--- src/rtl/spi_req_arbiter.sv ---
// Round-robin arbiter sharing one SPI master among NUM_REQ requesters; latches the winner's payload.
// Define SPI_ARB_TIMEOUT_EN to add a WAIT watchdog that aborts with a one-cycle err pulse.
module spi_req_arbiter #(
  parameter int NUM_REQ        = 4,
  parameter int ADDR_BITS      = 8,
  parameter int DATA_BITS      = 16,
  parameter int TIMEOUT_CYCLES = 4096
) (
  input  logic                         clock,
  input  logic                         reset_n,
  input  logic [NUM_REQ-1:0]           req,
  input  logic [NUM_REQ*ADDR_BITS-1:0] req_addr,
  input  logic [NUM_REQ*DATA_BITS-1:0] req_data,
  output logic [NUM_REQ-1:0]           grant,
  output logic [NUM_REQ-1:0]           ack,
  output logic                         busy,
  output logic                         spi_start,
  output logic [ADDR_BITS-1:0]         spi_address,
  output logic [DATA_BITS-1:0]         spi_data,
  input  logic                         spi_busy,
  input  logic                         spi_done,
  output logic                         err
);
  localparam int PW = $clog2(NUM_REQ);

  if (NUM_REQ < 2 || NUM_REQ > 8 || TIMEOUT_CYCLES < 2) begin : g_bad_params
    $error("spi_req_arbiter: parameter out of range");
  end

  typedef enum logic [1:0] {IDLE, START, WAIT, DONE} state_t;

  state_t        state;
  logic [PW-1:0] ptr;
  logic [PW-1:0] owner;
  logic [PW-1:0] win;
  logic [PW-1:0] ptr_next;
  logic          found;
  logic          wait_err;
  int            idx;

  // Scan from the highest offset down so the lowest offset from ptr wins.
  always_comb begin
    win = '0;
    idx = 0;
    for (int k = NUM_REQ - 1; k >= 0; k--) begin
      idx = int'(ptr) + k;
      if (idx >= NUM_REQ) idx = idx - NUM_REQ;
      if (req[idx]) win = PW'(idx);
    end
  end

  assign found    = |req;
  assign ptr_next = (owner == PW'(NUM_REQ - 1)) ? '0 : owner + 1'b1;

`ifdef SPI_ARB_TIMEOUT_EN
  localparam int CW = $clog2(TIMEOUT_CYCLES);
  logic [CW-1:0] wd_cnt;
  assign wait_err = (wd_cnt == CW'(TIMEOUT_CYCLES - 1)) && !spi_done;
`else
  assign wait_err = 1'b0;
  assign err      = 1'b0;
`endif

  always_ff @(posedge clock or negedge reset_n) begin
    if (!reset_n) begin
      state       <= IDLE;
      ptr         <= '0;
      owner       <= '0;
      grant       <= '0;
      ack         <= '0;
      busy        <= 1'b0;
      spi_start   <= 1'b0;
      spi_address <= '0;
      spi_data    <= '0;
`ifdef SPI_ARB_TIMEOUT_EN
      wd_cnt      <= '0;
      err         <= 1'b0;
`endif
    end else begin
`ifdef SPI_ARB_TIMEOUT_EN
      err <= 1'b0;
`endif
      case (state)
        IDLE: begin
          if (found && !spi_busy) begin
            owner       <= win;
            grant       <= NUM_REQ'(1) << win;
            busy        <= 1'b1;
            spi_address <= req_addr[win*ADDR_BITS +: ADDR_BITS];
            spi_data    <= req_data[win*DATA_BITS +: DATA_BITS];
            spi_start   <= 1'b1;
            state       <= START;
          end
        end
        START: begin
          spi_start <= 1'b0;
          state     <= WAIT;
`ifdef SPI_ARB_TIMEOUT_EN
          wd_cnt    <= '0;
`endif
        end
        WAIT: begin
          // A timeout still acks the owner so its client never hangs.
          if (spi_done || wait_err) begin
            ack   <= grant;
            grant <= '0;
            ptr   <= ptr_next;
            state <= DONE;
`ifdef SPI_ARB_TIMEOUT_EN
            err   <= wait_err;
          end else begin
            wd_cnt <= wd_cnt + 1'b1;
`endif
          end
        end
        DONE: begin
          ack   <= '0;
          busy  <= 1'b0;
          state <= IDLE;
        end
        default: state <= IDLE;
      endcase
    end
  end
endmodule

--- config.mk ---
export PLATFORM = ihp-sg13g2
export DESIGN_NAME = spi_req_arbiter
export DESIGN_NICKNAME = d
export VERILOG_FILES = /design/src/rtl/spi_req_arbiter.sv
export SDC_FILE = /design/constraint.sdc
export NUM_CORES = 1
export LEC_CHECK = 0
export ABC_CLOCK_PERIOD_IN_PS = 2470
export BUFFER_PORTS_ARGS = -buffer_cell sg13g2_buf_2
export CAP_MARGIN = 25
export CORE_MARGIN = 25
export CORE_UTILIZATION = 50
export CTS_BUF_LIST = sg13g2_buf_2
export DETAILED_ROUTE_END_ITERATION = 16
export PLACE_DENSITY = 0.83
export SLEW_MARGIN = 20
export SYNTH_ARGS = -nofsm -noshare
export SYNTH_HDL_FRONTEND = slang
export SYNTH_SLANG_ARGS = --single-unit
export TNS_END_PERCENT = 10
--- constraint.sdc ---
create_clock -name clock -period 2.47 [get_ports clock]
set_input_delay 0.3705 -clock clock [delete_from_list [all_inputs] [get_ports clock]]
set_output_delay 0.3705 -clock clock [all_outputs]
set_load 0.05 [all_outputs]
--- ihp-sg13g2_excerpts/config.mk ---
# Some lines of ihp-sg13g2/config.mk
# The design's config.mk overrides what is set with ?=.
export DONT_USE_CELLS += \
sg13g2_lgcp_1 \
sg13g2_sighold \
sg13g2_slgcp_1 \
sg13g2_dfrbp_2
export IO_PLACER_V ?= Metal2
export IO_PLACER_H ?= Metal3
export MIN_ROUTING_LAYER    ?= Metal2
export MAX_ROUTING_LAYER    ?= Metal5
--- ihp-sg13g2_excerpts/tech.lef ---
# Some lines of ihp-sg13g2/lef/sg13g2_tech.lef
LAYER Metal2
  TYPE ROUTING ;
  DIRECTION VERTICAL ;
  PITCH 0.48 ;
  WIDTH 0.20 ;
END Metal2
LAYER Metal3
  TYPE ROUTING ;
  DIRECTION HORIZONTAL ;
  PITCH 0.42 ;
  WIDTH 0.20 ;
END Metal3
LAYER Metal4
  TYPE ROUTING ;
  DIRECTION VERTICAL ;
  PITCH 0.48 ;
  WIDTH 0.20 ;
END Metal4
LAYER Metal5
  TYPE ROUTING ;
  DIRECTION HORIZONTAL ;
  PITCH 0.42 ;
  WIDTH 0.20 ;
END Metal5
# Some lines of ihp-sg13g2/lef/sg13g2_stdcell.lef
SITE CoreSite
  CLASS CORE ;
  SIZE 0.48 BY 3.78 ;
END CoreSite
--- ihp-sg13g2_excerpts/setRC.tcl ---
# Some lines of ihp-sg13g2/setRC.tcl
# Resistance in kohm and capacitance in pF, per um of wire. Final timing uses extracted values instead.
set_layer_rc -layer Metal2 -resistance 2.53519E-03 -capacitance 1.69121E-04
set_layer_rc -layer Metal3 -resistance 1.54329E-03 -capacitance 1.82832E-04
set_layer_rc -layer Metal4 -resistance 6.31424E-04 -capacitance 1.66454E-04
set_layer_rc -layer Metal5 -resistance 6.84051E-04 -capacitance 8.57431E-05
set_wire_rc -signal -resistance 2.07259E-03 -capacitance 1.73072E-04
set_wire_rc -clock -resistance 2.48603E-03 -capacitance 1.44812E-04
--- ihp-sg13g2_excerpts/cells.lib ---
/* Excerpt of the cell library that the flow read, with its values unchanged. It holds, for a
   selection of cell families, the type with the most instances after synthesis of the first run. It
   also covers part of the worst setup path after synthesis of the first run. Delay tables are given
   for some arcs of that path. Where several tables fit an arc's edges, the slowest sets its delay;
   tables that set no delay on this path are left out. The other tables are samples, cut to their
   first index points. Other cells, attributes and tables are omitted. */
/* ihp-sg13g2/lib/sg13g2_stdcell_typ_1p20V_25C.lib */
library (sg13g2_stdcell_typ_1p20V_25C) {
  delay_model : table_lookup;
  capacitive_load_unit (1,pf);
  leakage_power_unit : "1pW";
  time_unit : "1ns";
  voltage_unit : "1V";
  nom_temperature : 25;
  nom_voltage : 1.2;
  operating_conditions (sg13g2_stdcell_typ_1p20V_25C) {
    process : 1;
    temperature : 25;
    voltage : 1.2;
  }
  lu_table_template (TIMING_DELAY_7x7ds1) {
    variable_1 : input_net_transition;
    variable_2 : total_output_net_capacitance;
  }
  power_lut_template (passive_POWER_7x1ds1) {
    variable_1 : input_transition_time;
  }
  cell (sg13g2_a22oi_1) {
    area : 10.8486;
    cell_leakage_power : 138.865;
    pin (Y) {
      direction : "output";
      function : "!((A1*A2)+(B1*B2))";
      timing () {
        related_pin : "B1";
        timing_sense : negative_unate;
        timing_type : combinational;
        when : "(A1 * !A2)";
        cell_rise (TIMING_DELAY_7x7ds1) {
          index_1 ("0.0186, 0.0966, 0.174, 0.3294, 0.6408, 1.263, 2.5074");
          index_2 ("0.001, 0.0234, 0.039, 0.0648, 0.108, 0.18, 0.3");
          values ( \
            "0.0570122, 0.189285, 0.279486, 0.428416, 0.677611, 1.09264, 1.78424", \
            "0.0875936, 0.225227, 0.315707, 0.46484, 0.714441, 1.12967, 1.82213", \
            "0.108453, 0.259634, 0.350844, 0.499918, 0.749359, 1.16515, 1.85599", \
            "0.1374, 0.321113, 0.41991, 0.572738, 0.822456, 1.23777, 1.92887", \
            "0.176961, 0.416226, 0.535882, 0.70812, 0.969771, 1.38781, 2.07851", \
            "0.227735, 0.547114, 0.701041, 0.916426, 1.22169, 1.67299, 2.37297", \
            "0.292571, 0.718108, 0.926576, 1.20906, 1.60081, 2.14383, 2.92616" \
          );
        }
      }
    }
    pin (A1) {
      direction : "input";
      capacitance : 0.00310361;
    }
    pin (A2) {
      direction : "input";
      capacitance : 0.00309569;
    }
    pin (B1) {
      direction : "input";
      capacitance : 0.00303787;
    }
    pin (B2) {
      direction : "input";
      capacitance : 0.00301539;
    }
  }
  cell (sg13g2_buf_8) {
    area : 23.5872;
    pin (X) {
      direction : "output";
      function : "A";
      timing () {
        related_pin : "A";
        timing_sense : positive_unate;
        timing_type : combinational;
        cell_rise (TIMING_DELAY_7x7ds1) {
          index_1 ("0.0186, 0.0966, 0.174, 0.3294, 0.6408, 1.263, 2.5074");
          index_2 ("0.001, 0.1872, 0.312, 0.5184, 0.864, 1.44, 2.4");
          values ( \
            "0.0558704, 0.128711, 0.172578, 0.244419, 0.365035, 0.565099, 0.898737", \
            "0.0936785, 0.167695, 0.211413, 0.283443, 0.403843, 0.604508, 0.938082", \
            "0.118276, 0.194256, 0.23788, 0.309986, 0.430223, 0.630608, 0.964049", \
            "0.153844, 0.234287, 0.277558, 0.348997, 0.468887, 0.668695, 1.00243", \
            "0.202884, 0.292883, 0.335451, 0.406911, 0.526009, 0.725633, 1.05896", \
            "0.269509, 0.377137, 0.419155, 0.489546, 0.608051, 0.806617, 1.13888", \
            "0.359444, 0.487487, 0.536873, 0.606497, 0.725066, 0.923544, 1.25452" \
          );
        }
      }
    }
    pin (A) {
      direction : "input";
      capacitance : 0.00856578;
    }
  }
  cell (sg13g2_dfrbpq_1) {
    area : 48.9888;
    cell_leakage_power : 510.516;
    pin (Q) {
      direction : "output";
      function : "IQ";
    }
    pin (CLK) {
      direction : "input";
      capacitance : 0.00276968;
      internal_power () {
        rise_power (passive_POWER_7x1ds1) {
          index_1 ("0.0186, 0.0966");
          values ( \
            "0.0110468, 0.0106605" \
          );
        }
      }
    }
    pin (D) {
      direction : "input";
      capacitance : 0.00141962;
    }
    pin (RESET_B) {
      direction : "input";
      capacitance : 0.00508666;
    }
    ff (IQ,IQN) {
      clear : "RESET_B'";
      clocked_on : "CLK";
      next_state : "D";
    }
  }
  cell (sg13g2_inv_1) {
    area : 5.4432;
    cell_leakage_power : 63.0032;
    pin (Y) {
      direction : "output";
      function : "!(A)";
    }
    pin (A) {
      direction : "input";
      capacitance : 0.00286745;
    }
  }
  cell (sg13g2_o21ai_1) {
    area : 9.072;
    cell_leakage_power : 126.64;
    pin (Y) {
      direction : "output";
      function : "!((A1+A2)*B1)";
    }
    pin (A1) {
      direction : "input";
      capacitance : 0.00337155;
    }
    pin (A2) {
      direction : "input";
      capacitance : 0.0033406;
    }
    pin (B1) {
      direction : "input";
      capacitance : 0.00320963;
    }
  }
}
After elaboration in Yosys (flattened, before gate mapping) --
Cells that the tools add are included.
Operators by class: add/sub/neg operators 8, multiplexer cells 32, magnitude comparators 8, reduce and logical (&&, ||, !) cells 15, shift operators 3, eq/ne operators 6
Operator list (number):
- 32-bit by 4-bit < comparator with 1-bit output (second input constant) | 4
- 32-bit two-way mux | 4
- 64-bit by 7-bit indexed part select with 16-bit output | 1
- 32-bit by 6-bit indexed part select with 8-bit output | 1
- 4-bit case mux with 2 select lines | 2
- 2-bit two-way mux | 7
- 4-bit two-way mux | 3
- 2-bit AND reduction | 6
- 3-bit by 3-bit subtractor with 4-bit output (second input constant) | 3
- 3-bit >= comparator (second input constant) | 3
- 1-bit two-way mux | 9
- 1-bit binary-select mux with 2-bit select | 4
- 2-bit case mux with 4 select lines | 1
- 2-bit nonzero test | 4
- 2-bit by 2-bit adder with 3-bit output (second input constant) | 2
- 2-bit equality test (second input constant) | 3
- 2-bit inequality test (second input constant) | 2
- 1-bit case mux with 2 select lines | 2
- 4-bit OR reduction | 1
- 1-bit by 2-bit left shift with 4-bit output (first input constant) | 1
- 2-bit by 3-bit subtractor with 4-bit output (second input constant) | 1
- 2-bit by 1-bit adder with 3-bit output (second input constant) | 1
- 2-bit by 3-bit >= comparator with 1-bit output (second input constant) | 1
- 3-bit AND reduction | 1
- other kinds (5) | 5
Storage, ports and cells: output and inout bits 35, register bits 40, logic and storage cells 81, bits of input ports 104

Longest topological paths before layout --
Gate-level depths: netlist of the first run.
depth in word-level cells 13, gate-level depth with buffers 8, depth with buffers taken out 5

Worst setup path before layout of the first run --
OpenSTA, ideal clock, no wires.
path type input -> register, start point input port req[3], end point register spi_address[7], stages on the path 7, required time 2.343 ns, setup time 0.127 ns, path buffers 2, slack 1.229 ns, arrival 1.114 ns, cell sequence buf_8 nand3b_1 a21oi_2 buf_8 o21ai_1 mux2_1 a22oi_1
On the way: word-level cells in the longest chain between the ends 8, elaborated cells between the ends (all ways) 20, classes of those cells shift: 1; mux: 16; reduce/logical: 3
RTL lines:
- start, declared | line 11 | input logic [NUM_REQ-1:0] req,
- 1-bit binary-select mux with 2-bit select | line 48 | if (req[idx]) win = PW'(idx);
- 1-bit two-way mux (implied by the code) (2 in a row) | line 48
- 2-bit two-way mux (4 in a row) | line 48
- 32-bit by 6-bit indexed part select with 8-bit output | line 89 | spi_address <= req_addr[win*ADDR_BITS +: ADDR_BITS];
- end signal, assigned | line 89
- end, declared | line 18 | output logic [ADDR_BITS-1:0] spi_address,
Parallel ways exist; a longest one is shown, timed or not. The select of a mux whose other input is x is not followed. A chain may end at the register's enable or synchronous reset.

Worst setup path in the final report of the first run --
start point register ptr[1], end point register spi_data[14]
On the way: word-level cells in the longest chain between the ends 11, elaborated cells between the ends (all ways) 32, classes of those cells add/sub: 7; order compare: 4; shift: 1; mux: 20
RTL lines:
- start, declared | line 33 | logic [PW-1:0] ptr;
- start signal, assigned | line 107 | ptr <= ptr_next;
- 2-bit by 2-bit adder with 3-bit output | line 46 | idx = int'(ptr) + k;
- 3-bit by 3-bit subtractor with 4-bit output / 3-bit >= comparator (equally long branches) | line 47 | if (idx >= NUM_REQ) idx = idx - NUM_REQ;
- 32-bit two-way mux | line 47
- 1-bit binary-select mux with 2-bit select | line 48
- 1-bit two-way mux (implied by the code) (2 in a row) | line 48
- 2-bit two-way mux (3 in a row) | line 48
- 2-bit two-way mux (*) | line 48
- 64-bit by 7-bit indexed part select with 16-bit output (*) | line 90 | spi_data <= req_data[win*DATA_BITS +: DATA_BITS];
- end signal, assigned | line 90
- end, declared | line 19 | output logic [DATA_BITS-1:0] spi_data,
Mark *: on every way between the ends. The rest lies on a longest branch, timed or not. The select of a mux whose other input is x is not followed.

Cells and area after synthesis of the first run, for the excerpt's cell types --
Instances and area:
- o21ai_1 | number 50, area of all instances 453.6 um2
- dfrbpq_1 | number 40, area of all instances 1959.6 um2
- inv_1 | number 31, area of all instances 168.7 um2
- a22oi_1 | number 29, area of all instances 314.6 um2
- buf_8 | number 6, area of all instances 141.5 um2
- types not in the excerpt (26) | number 140, area of all instances 1852.5 um2
- total | number 296, area of all instances 4890.5 um2

Slew, load and delay along the worst setup path after synthesis of the first run --
OpenSTA, ideal clock, no wires.
Start of the path: path type input -> register, arrival at the input port 0.3705 ns
Arc by arc:
- buf_8 | arc A to X, edge in and out fall to fall, input transition 0.0000 ns, fanout 9, load 0.0247 pF, arc delay 0.0625 ns, output arrival 0.4330 ns
- nand3b_1 | arc A_N to Y, edge in and out fall to fall, input transition 0.0242 ns, fanout 2, load 0.0088 pF, arc delay 0.1262 ns, output arrival 0.5592 ns
- a21oi_2 | arc A2 to Y, edge in and out fall to rise, input transition 0.0995 ns, fanout 6, load 0.0367 pF, arc delay 0.1889 ns, output arrival 0.7480 ns
- buf_8 | arc A to X, edge in and out rise to rise, input transition 0.1778 ns, fanout 10, load 0.0353 pF, arc delay 0.1332 ns, output arrival 0.8812 ns
- o21ai_1 | arc A2 to Y, edge in and out rise to fall, input transition 0.0380 ns, fanout 1, load 0.0028 pF, arc delay 0.0531 ns, output arrival 0.9343 ns
- mux2_1 | arc A1 to X, edge in and out fall to fall, input transition 0.0435 ns, fanout 1, load 0.0029 pF, arc delay 0.1135 ns, output arrival 1.0478 ns
- a22oi_1 | arc B1 to Y, edge in and out fall to rise, input transition 0.0355 ns, fanout 1, load 0.0014 pF, arc delay 0.0661 ns, output arrival 1.1138 ns
End of the path: arrival 1.1138 ns, required time 2.3429 ns, slack 1.2291 ns

==> impl_metrics.py, run 1 <==
metrics = {
    "clocking": {
        "cts_max_level": 3,
        "cts_tree": "built",
        "postCtsResizedCells": 0,
        "cts_inserted_buffers": 9,
        "clock_latency_ns": 0.26,
        "clock-sinks": 40,
        "hold_buffers": 0,
        "clk_path_buf_depth": 2,
        "clk_pin_slew_worst_paths_ns": 0.05,
        "clockRootBuffer": "buf_2",
        "cts_setup_buffers": 0,
    },
    "yosys": {
        "synthTopCellsByArea": "dfrbpq_1 40%, mux2_1 9.3%, o21ai_1 9.3%, a221oi_1 7.7%, a22oi_1 6.4%",
        "avgSynthCellArea_um2": 16.5,
        "syn-instance-count": 296,
        "ys_types": 31,
        "synth_top_cell_by_area": "dfrbpq_1",
        "yosys_warnings": 1,
        "ys_seq_elements": 40,
        "syn_area_mm2": 0.00489,
        "netlist.area_leader.share_pct": 40.1,
        "syn_nets": 400,
        "seq_area_frac_synth_pct": 40.1,
    },
    "pwr": {
        "power.switching_w": 0.00127,
        "leakagePower_nw": 245,
        "clkPwrFrac_pct": 6.4,
        "switching_share_pct": 39.4,
        "power_frac_seq_pct": 44.0,
        "peakVddDrop_v": 0.00660,
        "pwr-share-comb_pct": 49.7,
        "power_density_mw_per_mm2": 536,
        "p_int_w": 0.00195,
    },
    "finish": {
        "syn_to_final_growth_pct": 22.7,
        "instances_no_fill": 452,
        "nets": 558,
        "most-common-layout-cells": "149 x buf_2, 50 x o21ai_1, 40 x dfrbpq_1",
        "fin_util_pct": 64.5,
        "final_common_cell": "buf_2",
        "n_fill_cell": 486,
        "multi_input_area_mm2": 0.00218,
        "seqCellArea_mm2": 0.00196,
        "drive_gt1_share_pct": 35.0,
        "n_antenna_cell": 0,
    },
    "setup_path": {
        "reg2reg_to": "spi_data[14]",
        "cp_max_fo": 8,
        "path_cells": "or2_2 -> o21ai_1 -> a221oi_1 -> buf_2 -> mux2_1 -> a22oi_1",
        "cp_top_family": "compound AO/OA/AOI/OAI gates",
        "r2r-start": "ptr[1]",
        "max_stage_delay_ns": 0.50,
        "cp.arrival_ns": 1.96,
        "ff2ff_setup_slack_ns": 0.63,
        "critPathKind": "flop to flop",
        "worstPathRequired_ns": 2.59,
        "critPathSlowestCell": "a221oi_1",
        "r2r_cells": 6,
        "end_kind": "flop",
        "start_kind": "flop",
        "cp_num_buf_inv": 1,
    },
    "timing": {
        "slew_viol_final": 0,
        "tightestPinTransition_ns": 0.608,
        "drv_fanout": 0,
        "fmax_mhz": 543,
        "hold_ws_ns": 0.302,
        "layout_setup_ws_ns": 0.628,
        "finalCritPeriodShare_pct": 74.6,
        "tns_ns": 0,
        "fin_skew_ns": 0.0107,
        "rsz0062_at_grt": "false",
        "relSlewSlack_pct": 75.7,
        "hold_violations": 0,
        "finalSetupViolCount": 0,
        "period_needed_ns": 1.84,
    },
    "die": {
        "rows": 25,
        "initial_core_util_pct": 52.6,
        "core_region_area_mm2": 0.00930,
        "dieWidth_um": 149,
        "fp.dieArea_mm2": 0.0222,
        "ioPinCount": 139,
        "die_h_um": 149,
        "tap_cells": 0,
    },
    "detailed_routing": {
        "vias_per_cell": 6.17,
        "wire_per_inst_um": 30.2,
        "vias": 2790,
        "wl_um": 13600,
        "drt-pass1-iter-count": 4,
        "drc_errors": 0,
        "drtIter0Drc": 151,
        "drtAntennaViolNets": 0,
    },
    "global_route": {
        "grt_pass1_wl_um": 19700,
        "antenna_found_initial": 0,
        "gr-usage-all-layers_pct": 8.24,
        "grt_max_degree": 9,
        "grt_pass1_vias": 2881,
        "grt_overflow_total": 0,
    },
    "placement": {
        "port_buffers": 137,
        "gp_congestion": 0.582,
        "pre_cts_slack_ns": 0.593,
        "dpl.cell_count": 443,
        "dp_hpwl_um": 11500,
    },
    "worst_hold_path": {
        "holdCritStartpoint": "spi_address[6]",
        "hp-class": "flop to flop",
        "hold_depth": 2,
        "hold_end": "spi_address[6]",
    },
    "run_status": {
        "run_status": "finished clean",
    },
    "run": {
        "cap_viol_max_count": 0,
    },
}
## layout make-up
| class | instances | share of cell area, % |
|---|---|---|
| multi-input cells | 189 | 36.3 |
| flip-flops and latches | 40 | 32.7 |
| repair buffers | 178 | 25.8 |
| inverters | 35 | 3.75 |
| clock buffers | 9 | 1.36 |
| tie cells | 1 | 0.121 |
## kinds of logic after synthesis
logic type | share of synthesized area, %
xor+xnor | 0.594
mux | 9.28
compound gates | 25.6
other cells | 0.148
buf+inv | 15.2
flops | 40.1
simple gates | 9.09
## flip-flops by register name, summed over array words and instances, names as in the netlist
signal       cells
grant            4
spi_start        1
spi_address      8
state            2
owner            2
spi_data        16
busy             1
ptr              2
ack              4
## cells in the mapped netlist, drive strengths merged
cell and instances:
nand3 21, dfrbpq 40, nor2b 3, and3 1, nand3b 2, nand2b 9
o21ai 50, buf 31, xor2 2, and2 1, a221oi 26, nor2 3
a21oi 5, or2 2, nand2 4, inv 35, a21o 4, mux2 25
a22oi 29, tielo 1, nor3 2
## tightest hold or removal path, cell delays in order, from the launching register on
cell and delay (ns):
dfrbpq_1 0.18, inv_1 0.03, a22oi_1 0.05
## metrics by stage
stage | instance area [um^2] | total power [W]
detailed placement | 5920 | 0.00303
finish | 6000 | 0.00322
global route | 6000 | 0.00340
CTS | 6000 | 0.00323
global placement | 5920 | 0.00298
floorplan | 4890 | 0.00272
## power by group through the flow
stage | clock network, W | registers [W] | logic (W)
after floorplan | 0 | 0.00182 | 0.000900
after global placement | 0 | 0.00142 | 0.00156
after detailed placement | 0 | 0.00143 | 0.00160
after CTS | 0.000212 | 0.00142 | 0.00160
after global routing | 0.000242 | 0.00144 | 0.00172
final | 0.000205 | 0.00142 | 0.00160
## worst max-delay path by stage
| stage | cells past startpoint | to | startpoint |
|---|---|---|---|
| detailed placement | 7 | spi_data[6] | req[3] |
| finish | 6 | spi_data[14] | ptr[1] |
| global placement | 9 | spi_data[7] | req[3] |
| floorplan | 7 | spi_address[7] | req[3] |
| CTS | 6 | spi_data[14] | ptr[1] |
| global route | 6 | spi_address[0] | ptr[1] |
## metal layers
layer / up-vias / global-route usage (%) / wire length, um
Metal5: - / 0 / 0
Metal4: 0 / 0.710 / 813
Metal3: 87 / 12.7 / 5880
Metal2: 1281 / 20.6 / 6950
Metal1: 1422 / - / -
Note: power is estimated with default switching activity, not from simulation.
==> inputs of run 2 (changes only) <==
--- a/config.mk
+++ b/config.mk
@@ -5,14 +5,14 @@
 export SDC_FILE = /design/constraint.sdc
 export NUM_CORES = 1
 export LEC_CHECK = 0
-export ABC_CLOCK_PERIOD_IN_PS = 2470
+export ABC_CLOCK_PERIOD_IN_PS = 1600
 export BUFFER_PORTS_ARGS = -buffer_cell sg13g2_buf_2
 export CAP_MARGIN = 25
 export CORE_MARGIN = 25
-export CORE_UTILIZATION = 50
+export CORE_UTILIZATION = 45
 export CTS_BUF_LIST = sg13g2_buf_2
 export DETAILED_ROUTE_END_ITERATION = 16
-export PLACE_DENSITY = 0.83
+export PLACE_DENSITY = 0.79
 export SLEW_MARGIN = 20
 export SYNTH_ARGS = -nofsm -noshare
 export SYNTH_HDL_FRONTEND = slang
==> constraint.sdc (replaced) <==
create_clock -name clock -period 1.6 [get_ports clock]
set_input_delay 0.24 -clock clock [delete_from_list [all_inputs] [get_ports clock]]
set_output_delay 0.24 -clock clock [all_outputs]
set_load 0.05 [all_outputs]
==> impl_metrics.py, run 2 (same netlist as run 1, synthesis figures left out) <==
metrics = {
    "detailed_routing": {
        "vias_per_cell": 6.16,
        "drc_errors": 0,
        "drt-pass1-iter-count": 4,
        "wl_um": 13800,
        "vias": 2821,
        "drtIter0Drc": 250,
        "drtAntennaViolNets": 0,
        "wire_per_inst_um": 30.1,
    },
    "global_route": {
        "grt_pass1_wl_um": 20300,
        "grt_pass1_vias": 2877,
        "gr-usage-all-layers_pct": 7.79,
        "grt_overflow_total": 0,
        "grt_max_degree": 9,
        "antenna_found_initial": 0,
    },
    "setup_path": {
        "critPathKind": "flop to flop",
        "crit_top_cell": "buf_1",
        "crit_cells": 8,
        "worstPathRequired_ns": 1.73,
        "path_cells": "buf_1 -> inv_16 -> o21ai_1 -> a221oi_1 -> buf_1 -> buf_2 -> mux2_1 -> a22oi_1",
        "end_kind": "flop",
        "max_stage_delay_ns": 0.22,
        "cp_num_buf_inv": 4,
        "cp_top_family": "buffers and inverters",
        "cp_max_fo": 7,
        "start_kind": "flop",
        "r2r_cells": 8,
        "critPathSlowestCell": "dfrbpq_1",
        "cp.arrival_ns": 1.60,
    },
    "die": {
        "initial_core_util_pct": 46.2,
        "fp.dieArea_mm2": 0.0238,
        "ioPinCount": 139,
        "die_h_um": 154,
        "core_region_area_mm2": 0.0106,
        "tap_cells": 0,
        "dieWidth_um": 154,
        "rows": 27,
    },
    "run_status": {
        "run_status": "finished clean",
    },
    "finish": {
        "drive_gt1_share_pct": 36.5,
        "most-common-layout-cells": "157 x buf_2, 50 x o21ai_1, 40 x dfrbpq_1",
        "final_common_cell": "buf_2",
        "largest_reg_flops": 16,
        "design_area_mm2": 0.00607,
        "syn_to_final_growth_pct": 24.0,
        "largest_register": "spi_data",
        "reg_top3": "spi_data x16, spi_address x8",
        "n_antenna_cell": 0,
        "nets": 564,
        "fin_util_pct": 57.3,
    },
    "pwr": {
        "power_density_mw_per_mm2": 824,
        "leakagePower_nw": 317,
        "power_frac_seq_pct": 43.2,
        "peakVddDrop_v": 0.00874,
        "clkPwrFrac_pct": 6.4,
        "p_total_w": 0.00500,
        "switching_share_pct": 39.3,
        "pwr-share-comb_pct": 50.4,
        "p_int_w": 0.00303,
        "power.switching_w": 0.00196,
    },
    "placement": {
        "pre_cts_slack_ns": 0.122,
        "gp_congestion": 0.599,
        "dp_hpwl_um": 11800,
        "port_buffers": 137,
        "placed_area_mm2": 0.00598,
    },
    "clocking": {
        "clock-sinks": 40,
        "postCtsResizedCells": 0,
        "cts_inserted_buffers": 9,
        "cts_tree": "built",
        "clock_latency_ns": 0.26,
        "clk_pin_slew_worst_paths_ns": 0.06,
        "hold_buffers": 0,
        "cts_max_level": 3,
        "clk_path_buf_depth": 2,
        "clockRootBuffer": "buf_2",
        "cts_setup_buffers": 0,
    },
    "timing": {
        "fin_skew_ns": 0.00653,
        "slew_viol_final": 0,
        "drv_fanout": 0,
        "hold_violations": 0,
        "finalSetupViolCount": 0,
        "tightestPinTransition_ns": 0.318,
        "layout_setup_ws_ns": 0.125,
        "tns_ns": 0,
        "finalCritPeriodShare_pct": 92.2,
        "relSlewSlack_pct": 87.3,
        "period_needed_ns": 1.48,
        "rsz0062_at_grt": "false",
        "fmax_mhz": 678,
    },
    "worst_hold_path": {
        "hp-class": "input port to flop",
        "hold_depth": 3,
    },
    "run": {
        "cap_viol_max_count": 0,
    },
}
==> run 2: cell count changes in the layout (fill, tap and decap cells not counted), sizes merged <==
| cell | before | now |
|---|---|---|
| buf | 187 | 193 |
==> run 2: stage by stage <==
step / std cells / hold slack, ns
2_1_floorplan: 296 / 0.282
3_3_place_gp: 449 / 0.285
3_5_place_dp: 449 / 0.288
4_1_cts: 458 / 0.199
5_1_grt: 458 / 0.178
6_report: 458 / 0.212
==> run 2: cell type report <==
| class | count | area [um^2] |
|---|---|---|
| inverter | 35 | 225 |
| tie | 1 | 7.26 |
| timing repair buffer | 184 | 1610 |
| sequential | 40 | 1960 |
| multi-input combinational | 189 | 2180 |
| clock buffer | 9 | 81.6 |
| fill | 608 | 4520 |
==> run 2: final timing paths <==
path / from / endpoint / slack [ns]
max: ptr[1] / spi_data[5] / 0.12
min: req_addr[21] / spi_address[5] / 0.21
max reg2reg: ptr[1] / spi_data[5] / 0.12
min reg2reg: spi_data[8] / spi_data[8] / 0.30
max in group asynchronous: reset_n / busy / 0.92
min in group asynchronous: reset_n / spi_data[9] / 0.22
==> run 2: power by group through the flow <==
stage | combinational [W] | sequential (W) | clock (W)
5_1_grt | 0.00272 | 0.00219 | 0.000377
3_3_place_gp | 0.00246 | 0.00218 | 0
3_5_place_dp | 0.00252 | 0.00218 | 0
2_1_floorplan | 0.00139 | 0.00281 | 0
4_1_cts | 0.00252 | 0.00216 | 0.000333
6_report | 0.00252 | 0.00216 | 0.000320
==> run 2: worst min-delay path: cells and delay by family <==
kind	cells	cell delay (ns)
buf+inv	1	0.05
compound gates	2	0.11
==> run 2: routing by layer <==
metal | track usage [%] | up-vias | wire length, um
Metal1 | - | 1438 | -
Metal3 | 11.5 | 81 | 5780
Metal4 | 0.632 | 0 | 682
Metal5 | 0 | - | 0
Metal2 | 20.0 | 1302 | 7320
==> inputs of run 3 (changes only) <==
--- a/config.mk
+++ b/config.mk
@@ -8,7 +8,7 @@
 export ABC_CLOCK_PERIOD_IN_PS = 1600
 export BUFFER_PORTS_ARGS = -buffer_cell sg13g2_buf_2
 export CAP_MARGIN = 25
-export CORE_MARGIN = 25
+export CORE_MARGIN = 20
 export CORE_UTILIZATION = 45
 export CTS_BUF_LIST = sg13g2_buf_2
 export DETAILED_ROUTE_END_ITERATION = 16
==> impl_metrics.py, run 3 (same netlist as run 1, synthesis figures left out) <==
metrics = {
    "run_status": {
        "run_status": "finished clean",
    },
    "global_route": {
        "grt_max_degree": 9,
        "grt_overflow_total": 0,
        "grt_pass1_wl_um": 19400,
        "gr-usage-all-layers_pct": 8.40,
        "antenna_found_initial": 0,
        "grt_pass1_vias": 2828,
    },
    "timing": {
        "tns_ns": 0,
        "period_needed_ns": 1.45,
        "layout_setup_ws_ns": 0.147,
        "hold_violations": 0,
        "tightestPinTransition_ns": 0.428,
        "drv_fanout": 0,
        "finalSetupViolCount": 0,
        "fin_skew_ns": 0.00858,
        "slew_viol_final": 0,
        "rsz0062_at_grt": "false",
        "relSlewSlack_pct": 82.9,
        "fmax_mhz": 688,
        "finalCritPeriodShare_pct": 90.8,
    },
    "clocking": {
        "clock_latency_ns": 0.25,
        "clock-sinks": 40,
        "clk_pin_slew_worst_paths_ns": 0.06,
        "cts_setup_buffers": 0,
        "cts_inserted_buffers": 9,
        "postCtsResizedCells": 0,
        "clk_path_buf_depth": 2,
        "clockRootBuffer": "buf_2",
        "cts_max_level": 3,
        "cts_tree": "built",
        "hold_buffers": 0,
    },
    "finish": {
        "reg_top3": "spi_data x16, spi_address x8",
        "nets": 569,
        "instances_no_fill": 463,
        "design_area_mm2": 0.00611,
        "syn_to_final_growth_pct": 24.9,
        "n_antenna_cell": 0,
        "drive_gt1_share_pct": 35.0,
        "fin_util_pct": 59.9,
        "largest_reg_flops": 16,
        "final_common_cell": "buf_2",
        "largest_register": "spi_data",
        "most-common-layout-cells": "151 x buf_2, 50 x o21ai_1, 45 x buf_1",
    },
    "die": {
        "initial_core_util_pct": 48.0,
        "fp.dieArea_mm2": 0.0208,
        "rows": 26,
        "core_region_area_mm2": 0.0102,
        "die_h_um": 144,
        "ioPinCount": 139,
        "dieWidth_um": 144,
        "tap_cells": 0,
    },
    "setup_path": {
        "r2r_cells": 8,
        "reg2reg_to": "spi_address[0]",
        "start_kind": "flop",
        "worstPathRequired_ns": 1.71,
        "cp.arrival_ns": 1.56,
        "end_kind": "flop",
        "r2r-start": "ptr[1]",
        "cp_max_fo": 8,
        "critPathKind": "flop to flop",
        "ff2ff_setup_slack_ns": 0.15,
    },
    "detailed_routing": {
        "wire_per_inst_um": 28.0,
        "drtAntennaViolNets": 0,
        "drtIter0Drc": 195,
        "wl_um": 13000,
        "vias": 2749,
        "drc_errors": 0,
        "vias_per_cell": 5.94,
        "drt-pass1-iter-count": 4,
    },
    "worst_hold_path": {
        "hp-class": "input port to async pin",
    },
    "placement": {
        "pre_cts_slack_ns": 0.103,
        "gp_congestion": 0.604,
        "placed_area_mm2": 0.00603,
        "port_buffers": 137,
        "dp_hpwl_um": 11100,
        "dpl.cell_count": 454,
    },
    "pwr": {
        "power_density_mw_per_mm2": 817,
        "peakVddDrop_v": 0.0184,
        "leakagePower_nw": 292,
    },
    "run": {
        "cap_viol_max_count": 0,
    },
}
==> run 3: report_power, final <==
part / switching [W] / internal [W] / total, W
registers: 0.000165 / 0.00199 / 0.00216
logic: 0.00157 / 0.000948 / 0.00252
clock network: 0.000199 / 0.000111 / 0.000310
total: 0.00194 / 0.00305 / 0.00499
==> run 3: stage by stage <==
step / hold slack, ns / power (W)
global route: 0.140 / 0.00528
detailed placement: 0.287 / 0.00471
CTS: 0.159 / 0.00502
finish: 0.176 / 0.00499
floorplan: 0.282 / 0.00420
global placement: 0.285 / 0.00466
==> run 3: final cells by class <==
type,count,area [um^2]
inverter,35,225
tie,1,7.26
multi-input combinational,189,2180
fill,567,4080
sequential,40,1960
clock buffer,9,81.6
timing repair buffer,189,1650
==> run 3: per-layer routing <==
metal | GRT usage [%] | wire [um] | up-vias
Metal1 | - | - | 1448
Metal2 | 21.5 | 6930 | 1209
Metal3 | 12.9 | 5360 | 89
Metal4 | 0.351 | 638 | 3
Metal5 | 0 | 21 | -
==> run 3: critical path, cell delays in order, from the launching register on <==
cell      delay [ns]
dfrbpq_1        0.19
buf_1           0.17
inv_16          0.04
o21ai_1         0.07
a221oi_1        0.20
buf_2           0.20
buf_2           0.17
mux2_1          0.18
a22oi_1         0.09
==> run 3: worst max path at each step <==
stage	from	end	cells past startpoint
6_report	ptr[1]	spi_address[0]	8
3_5_place_dp	req[3]	spi_address[0]	8
5_1_grt	ptr[1]	spi_address[0]	7
2_1_floorplan	ptr[0]	spi_data[3]	8
4_1_cts	ptr[1]	spi_address[0]	8
3_3_place_gp	req[2]	spi_data[10]	7
